**config.mk**
```make
export PLATFORM = asap7
export DESIGN_NAME = fosfor_present_engine
export DESIGN_NICKNAME = d
export VERILOG_FILES = /design/src/rtl/fosfor_present_pkg.sv /design/src/rtl/fosfor_present_round.sv /design/src/rtl/fosfor_present_engine.sv
export SDC_FILE = /design/constraint.sdc
export NUM_CORES = 1
export LEC_CHECK = 0
export ABC_AREA = 1
export BUFFER_PORTS_ARGS = -buffer_cell BUFx2_ASAP7_75t_R
export CAP_MARGIN = 10
export CORE_AREA = 1 1 23.2 23.4
export CORNER = BC
export DETAILED_ROUTE_END_ITERATION = 6
export DIE_AREA = 0 0 24.2 24.4
export PLACE_DENSITY = 0.87
export SETUP_SLACK_MARGIN = 50.0
export SLEW_MARGIN = 20
export SYNTH_ARGS = -nofsm -noshare
export SYNTH_HDL_FRONTEND = slang
export SYNTH_SLANG_ARGS = --single-unit
```
**constraint.sdc**
```tcl
# times in ps, capacitances in fF
create_clock -name Clk_ik -period 270 [get_ports Clk_ik]
set_input_delay 13.5 -clock Clk_ik [delete_from_list [all_inputs] [get_ports Clk_ik]]
set_output_delay 13.5 -clock Clk_ik [all_outputs]
set_load 2 [all_outputs]
```
**src/rtl/fosfor_present_pkg.sv**
```systemverilog
// Shared constants and types for the PRESENT-80 engine: S-box, pin-level
// address/command codes, status bit positions and the controller states.
package fosfor_present_pkg;

  localparam int BLOCK_W = 64;
  localparam int KEY_W   = 80;

  localparam logic [3:0] SBOX [16] = '{
    4'hC, 4'h5, 4'h6, 4'hB, 4'h9, 4'h0, 4'hA, 4'hD,
    4'h3, 4'hE, 4'hF, 4'h8, 4'h4, 4'h7, 4'h1, 4'h2
  };

  typedef enum logic [1:0] {
    ADDR_IDLE = 2'b00,
    ADDR_CMD  = 2'b01,
    ADDR_DATA = 2'b10,
    ADDR_KEY  = 2'b11
  } addr_e;

  typedef enum logic [3:0] {
    CMD_NOP     = 4'd0,
    CMD_START   = 4'd1,
    CMD_RD_RST  = 4'd2,
    CMD_RD_NEXT = 4'd3,
    CMD_ABORT   = 4'd4,
    CMD_CLR_ERR = 4'd5
  } cmd_e;

  localparam int STAT_BUSY    = 0;
  localparam int STAT_DONE    = 1;
  localparam int STAT_ERR     = 2;
  localparam int STAT_PTR_LSB = 4;

  typedef enum logic [1:0] {
    ST_IDLE,
    ST_RUN,
    ST_FIN,
    ST_DONE
  } fsm_e;

  function automatic logic [3:0] sbox(input logic [3:0] n);
    return SBOX[n];
  endfunction

endpackage

```
**src/rtl/fosfor_present_round.sv**
```systemverilog
// One combinational PRESENT-80 round: addRoundKey, sLayer, pLayer and the
// key-schedule step for round counter rc_i.
module fosfor_present_round
  import fosfor_present_pkg::*;
(
  input  logic [BLOCK_W-1:0] state_i,
  input  logic [KEY_W-1:0]   rkey_i,
  input  logic [4:0]         rc_i,
  output logic [BLOCK_W-1:0] state_o,
  output logic [KEY_W-1:0]   rkey_o
);

  logic [BLOCK_W-1:0] mixed;
  logic [BLOCK_W-1:0] subst;
  logic [KEY_W-1:0]   rot;

  always_comb begin
    mixed   = state_i ^ rkey_i[79:16];
    subst   = '0;
    state_o = '0;
    for (int n = 0; n < 16; n++) begin
      subst[4*n +: 4] = sbox(mixed[4*n +: 4]);
    end
    // Bit i moves to 16*i mod 63, written as (i%4)*16 + i/4.
    for (int i = 0; i < BLOCK_W; i++) begin
      state_o[(i % 4) * 16 + i / 4] = subst[i];
    end
  end

  always_comb begin
    // Rotate left by 61 is the same as rotate right by 19.
    rot          = {rkey_i[18:0], rkey_i[79:19]};
    rot[79:76]   = sbox(rot[79:76]);
    rot[19:15]   = rot[19:15] ^ rc_i;
    rkey_o       = rot;
  end

endmodule

```
**src/rtl/fosfor_present_engine.sv**
```systemverilog
// Iterative PRESENT-80 encryptor behind a narrow address-multiplexed pin
// interface: shift-in registers, command decode, round FSM and read mux.
module fosfor_present_engine
  import fosfor_present_pkg::*;
#(
  parameter int DIN_W  = 4,
  parameter int DOUT_W = 8,
  parameter int ROUNDS = 31
) (
  input  logic              Clk_ik,
  input  logic              Reset_irn,
  input  logic [1:0]        Addr_ib,
  input  logic [DIN_W-1:0]  Data_ib,
  output logic [DOUT_W-1:0] Data_ob
);

  localparam logic [4:0] LAST_RC  = 5'(ROUNDS);
  localparam logic [2:0] PTR_LAST = 3'(BLOCK_W / DOUT_W - 1);

  fsm_e               fsm_q,    fsm_d;
  logic [BLOCK_W-1:0] data_q,   data_d;
  logic [KEY_W-1:0]   key_q,    key_d;
  logic [BLOCK_W-1:0] state_q,  state_d;
  logic [KEY_W-1:0]   rkey_q,   rkey_d;
  logic [4:0]         rc_q,     rc_d;
  logic [BLOCK_W-1:0] result_q, result_d;
  logic [2:0]         ptr_q,    ptr_d;
  logic               err_q,    err_d;
  logic               done_q,   done_d;
  logic [DOUT_W-1:0]  dout_q,   dout_d;

  logic               busy;
  logic [BLOCK_W-1:0] round_state;
  logic [KEY_W-1:0]   round_rkey;
  logic [BLOCK_W-1:0] rd_shift;

  fosfor_present_round u_round (
    .state_i (state_q),
    .rkey_i  (rkey_q),
    .rc_i    (rc_q),
    .state_o (round_state),
    .rkey_o  (round_rkey)
  );

  assign busy    = (fsm_q == ST_RUN) || (fsm_q == ST_FIN);
  assign Data_ob = dout_q;

  always_comb begin
    // NOTE: every _d gets its hold value first, so no branch can infer a latch.
    fsm_d    = fsm_q;
    data_d   = data_q;
    key_d    = key_q;
    state_d  = state_q;
    rkey_d   = rkey_q;
    rc_d     = rc_q;
    result_d = result_q;
    ptr_d    = ptr_q;
    err_d    = err_q;
    done_d   = done_q;
    rd_shift = result_q << (int'(ptr_q) * DOUT_W);
    dout_d   = '0;

    case (fsm_q)
      ST_RUN: begin
        state_d = round_state;
        rkey_d  = round_rkey;
        rc_d    = rc_q + 5'd1;
        if (rc_q == LAST_RC) fsm_d = ST_FIN;
      end
      ST_FIN: begin
        result_d = state_q ^ rkey_q[79:16];
        ptr_d    = '0;
        done_d   = 1'b1;
        fsm_d    = ST_DONE;
      end
      default: ;
    endcase

    // Host access; decoded after the FSM so ABORT can override FIN.
    case (Addr_ib)
      ADDR_DATA: begin
        if (busy) err_d = 1'b1;
        else      data_d = {data_q[BLOCK_W-1-DIN_W:0], Data_ib};
      end
      ADDR_KEY: begin
        if (busy) err_d = 1'b1;
        else      key_d = {key_q[KEY_W-1-DIN_W:0], Data_ib};
      end
      ADDR_CMD: begin
        case (Data_ib[3:0])
          CMD_NOP: ;
          CMD_START: begin
            if (busy) begin
              err_d = 1'b1;
            end else begin
              fsm_d   = ST_RUN;
              state_d = data_q;
              rkey_d  = key_q;
              rc_d    = 5'd1;
              done_d  = 1'b0;
            end
          end
          CMD_RD_RST: ptr_d = '0;
          CMD_RD_NEXT: begin
            if (fsm_q != ST_FIN) ptr_d = (ptr_q == PTR_LAST) ? 3'd0 : ptr_q + 3'd1;
          end
          CMD_ABORT: begin
            fsm_d    = ST_IDLE;
            done_d   = 1'b0;
            result_d = result_q;
            ptr_d    = ptr_q;
          end
          CMD_CLR_ERR: begin
            err_d = 1'b0;
            if (fsm_q != ST_FIN) done_d = 1'b0;
          end
          default: err_d = 1'b1;
        endcase
      end
      default: ;
    endcase

    if (Addr_ib[1]) begin
      dout_d = rd_shift[BLOCK_W-1 -: DOUT_W];
    end else begin
      dout_d[STAT_BUSY]            = busy;
      dout_d[STAT_DONE]            = done_q;
      dout_d[STAT_ERR]             = err_q;
      dout_d[STAT_PTR_LSB +: 3]    = ptr_q;
    end
  end

  // NOTE: non-blocking assignments so every register samples pre-edge values.
  always_ff @(posedge Clk_ik or negedge Reset_irn) begin
    if (!Reset_irn) begin
      // NOTE: data and key are wide but still reset, so no secret survives a reset.
      fsm_q    <= ST_IDLE;
      data_q   <= '0;
      key_q    <= '0;
      state_q  <= '0;
      rkey_q   <= '0;
      rc_q     <= '0;
      result_q <= '0;
      ptr_q    <= '0;
      err_q    <= 1'b0;
      done_q   <= 1'b0;
      dout_q   <= '0;
    end else begin
      fsm_q    <= fsm_d;
      data_q   <= data_d;
      key_q    <= key_d;
      state_q  <= state_d;
      rkey_q   <= rkey_d;
      rc_q     <= rc_d;
      result_q <= result_d;
      ptr_q    <= ptr_d;
      err_q    <= err_d;
      done_q   <= done_d;
      dout_q   <= dout_d;
    end
  end

endmodule

```
==> metrics.md <==
| Metric | Value |
|---|---|
| DIE AREA | `590 µm²` |
| Pre-CTS setup slack | `33.7 ps` |
| Row count | `82` |
| Max_slew headroom | `44.3%` |
| CTS buffer count | `20` |
| Remaining Overflow, GRT | `0` |
| Synth Register Bits | `372` |
| Slew @ Worst Pin | `178 ps` |
| Comb pwr share | `59.9%` |
| IO Pins | `16` |
| CTS tree | `built` |
| CP Max Fanout | `54` |
| Largest net degree at the start of global routing | `63` |
| Status | `complete, no violations` |
| Most numerous cell in the Yosys netlist | `DFFASRHQNx1` |
| CP cell instances | `BUFx3, NAND2x2, BUFx3, INVx4, BUFx24, OA22x2, AOI21x1` |
| Clock transition at path regs | `15 ps` |
| Yosys top cell by area | `DFFASRHQNx1` |
| Setup slack after layout | `15.4 ps` |
| DRT antenna net count | `0` |
| ANT cells | `0` |
| Post-DP HPWL | `5170 µm` |
| RD Place Congestion | `0.622` |
| Worst skew pair latency | `72 ps` |
| Crit share post-route | `94.3%` |
| Drt pass-1 iters | `4` |
| Share of layout cells above drive strength 1 | `17.8%` |
| I/O Buffers | `15` |
| Crit-path leading delay family | `buffers and inverters` |
| Sw Share | `44.9%` |
| CP arrival | `310 ps` |
| Die X-Extent | `24.2 µm` |
| Seq pwr share | `29.5%` |
| F_max | `3930 MHz` |
| Global-route wire length before repair | `10700 µm` |
| Critical Path Most Common Cell | `BUFx3` |
| Synth warn | `1` |
| Final min period | `255 ps` |
| Cell Count, Final, Fillers Out | `2740` |
| Initial core utilization | `63.7%` |
| PwrDens | `41600 nW/µm²` |
| Nets@finish | `2570` |
| Die height | `24.4 µm` |
| Final TNS setup | `0 ps` |
| Unrepaired setup endpoints after global routing | `yes` |
| Crit path buf inv count | `4` |
| Leak | `171 nW` |
| Core box area | `490 µm²` |
| Hold WC Path Type | `in2async` |
| P_sw | `6.51 mW` |
| Final setup violation count | `0` |
| # clock sinks | `372` |
| Synth top cells by count | `DFFASRHQNx1 (372), AO21x1 (290), INVx1 (266)` |
| Worst EP required | `325 ps` |
| Syn Std Cell Area | `312 µm²` |
| Peak VDD IR | `0.0190 V` |
| Internal | `7.98 mW` |
| Area share of the largest cell type after synthesis | `45.1%` |
| Ys flop type | `DFFASRHQNx1` |
| Final non-filler cell area | `348 µm²` |
| Placed Area | `333 µm²` |
| Via count | `21600` |
| Area contributors post-synth | `DFFASRHQNx1 (45%), AO21x1 (8.1%), NOR2x1 (6.5%)` |
| Clock share of power | `10.6%` |
| Fin. max-slew vios | `0` |
| CP peak stage delay | `47 ps` |
| Gr usage total | `14.4%` |
| Setup CP Type | `reg2reg` |
| Crit start category | `flop` |
| Iter 0 DRT Violations | `587` |
| Layout Area Growth over Synthesis | `11.5%` |
| Inst Count DP | `2662` |
| Via-to-Cell Ratio | `7.88` |
| Yosys cell types | `29` |
| Max Root-Sink Buffers | `3` |
| Slowest CP cell | `DFFASRHQNx1` |
| Vias in the first global route | `18800` |
| Drc violations | `0` |
| Total Power | `14.5 mW` |
| Sequential fraction of the synthesis area | `45.1%` |
| Setup Skew | `8.91 ps` |
| Root Driver | `BUFx8` |
| CP Capture Type | `flop` |
| Synthesized instance count | `2176` |
| H-tree depth | `1` |
| Drt total wl | `7180 µm` |
| Fillers | `2184` |
| Hold Vio Cnt, Final | `0` |
| Post-Syn Area per Cell | `0.144 µm²` |
| Async S/R FF share, synth | `100%` |
| Max-cap viol count | `0` |
| Avg WL per Cell | `2.62 µm` |
[worst register-to-register path, delay by kind of cell, from the launching register on]
| family | cells | stage delay, ps |
|---|---|---|
| flops | 1 | 47 |
| compound gates | 2 | 106 |
| simple gates | 1 | 11 |
| buf+inv | 4 | 76 |
[through the flow]
step	hold slack [ps]	utilization, %
after floorplan	-3.40	-
after global placement	26.0	67.9
after detailed placement	26.5	67.9
after CTS	2.05	70.1
after global routing	3.68	71.0
final	3.93	71.0
[final cells by class]
cell class	instances	area, µm²	area share (%)
Tie cell	372	16.3	4.67
Clock buffer	30	7.52	2.16
Clock inverter	6	0.773	0.222
Inverter	269	11.9	3.42
Tap cell	164	4.78	1.37
Timing Repair Buffer	111	13.8	3.95
Multi-Input combinational cell	1416	152	43.7
Sequential cell	372	141	40.5
[power by group through the flow]
| stage | clock network, mW | registers (mW) | logic, mW |
|---|---|---|---|
| after global placement | 0 | 4.28 | 8.21 |
| after floorplan | 0 | 4.08 | 7.49 |
| after detailed placement | 0 | 4.30 | 8.34 |
| after global routing | 1.58 | 4.32 | 8.94 |
| final | 1.53 | 4.28 | 8.68 |
| after CTS | 1.53 | 4.25 | 8.42 |
[cells in the final DEF, fill, tap and decap left out, types with 4 or more instances in the layout]
master / instances
BUFx2: 43
BUFx16f: 22
OA21x2: 60
NAND2x2: 9
NAND2x1: 169
OAI21x1: 147
BUFx6f: 19
BUFx3: 32
INVx1: 264
DFFASRHQNx1: 372
AO21x1: 290
XOR2x2: 89
OR2x2: 6
AND4x1: 25
TIEHIx1: 372
AOI22x1: 80
OR3x1: 15
NOR3x1: 10
OAI22x1: 4
XNOR2x2: 46
AND3x1: 39
AND2x2: 43
OA22x2: 32
AOI21x1: 112
NOR2x2: 20
BUFx8: 9
NOR2x1: 213
BUFx4f: 4
BUFx12f: 7
[repair_timing]
| action | 4_1_cts | 5_1_grt |
|---|---|---|
| hold endpoints to repair | 110 | 0 |
| gates resized for setup | 14 | 44 |
| hold buffers | 25 | 0 |
| cloned | 0 | 7 |
| setup buffers | 3 | 5 |
| pin swaps | 0 | 40 |
| endpoints found under the setup margin | 219 | 245 |
[layer usage]
| metal | track usage (%) | vias up | routed length, µm |
|---|---|---|---|
| M7 | 0.277 | - | 18 |
| M6 | 0 | 4 | 1 |
| M5 | 2.49 | 6 | 189 |
| M4 | 3.52 | 127 | 1210 |
| M3 | 30.1 | 1963 | 3630 |
| M2 | 34.2 | 12000 | 2140 |
| M1 | - | 7515 | - |
[flip-flops by register name, summed over array words and instances (netlist names)]
name and cells:
rkey_q 80, state_q 64, err_q 1, rc_q 5, data_q 64, done_q 1
result_q 64, Data_ob 8, fsm_q 2, key_q 80, ptr_q 3
[cell families after synthesis]
logic type,Yosys count,share of synthesized area [%]
AND/OR/NAND/NOR,554,16.0
flip-flops,372,45.1
XOR/XNOR,135,6.93
other,1,0.0140
AO/OA/AOI/OAI,727,25.2
buffers and inverters,387,6.61
[worst paths after layout]
| path | start | to | slack (ps) | cells past startpoint |
|---|---|---|---|---|
| max in group asynchronous | Reset_irn | state_q[12] | 172 | 7 |
| setup reg to reg | fsm_q[1] | state_q[46] | 15 | 7 |
| hold / removal | Reset_irn | rkey_q[50] | 4 | 5 |
| min in group Clk_ik | Data_ib[3] | key_q[3] | 5 | 5 |
| hold reg to reg | rkey_q[6] | rkey_q[6] | 38 | 1 |
| setup / recovery | fsm_q[1] | state_q[46] | 15 | 7 |
Note: power is estimated with default switching activity, not from simulation.
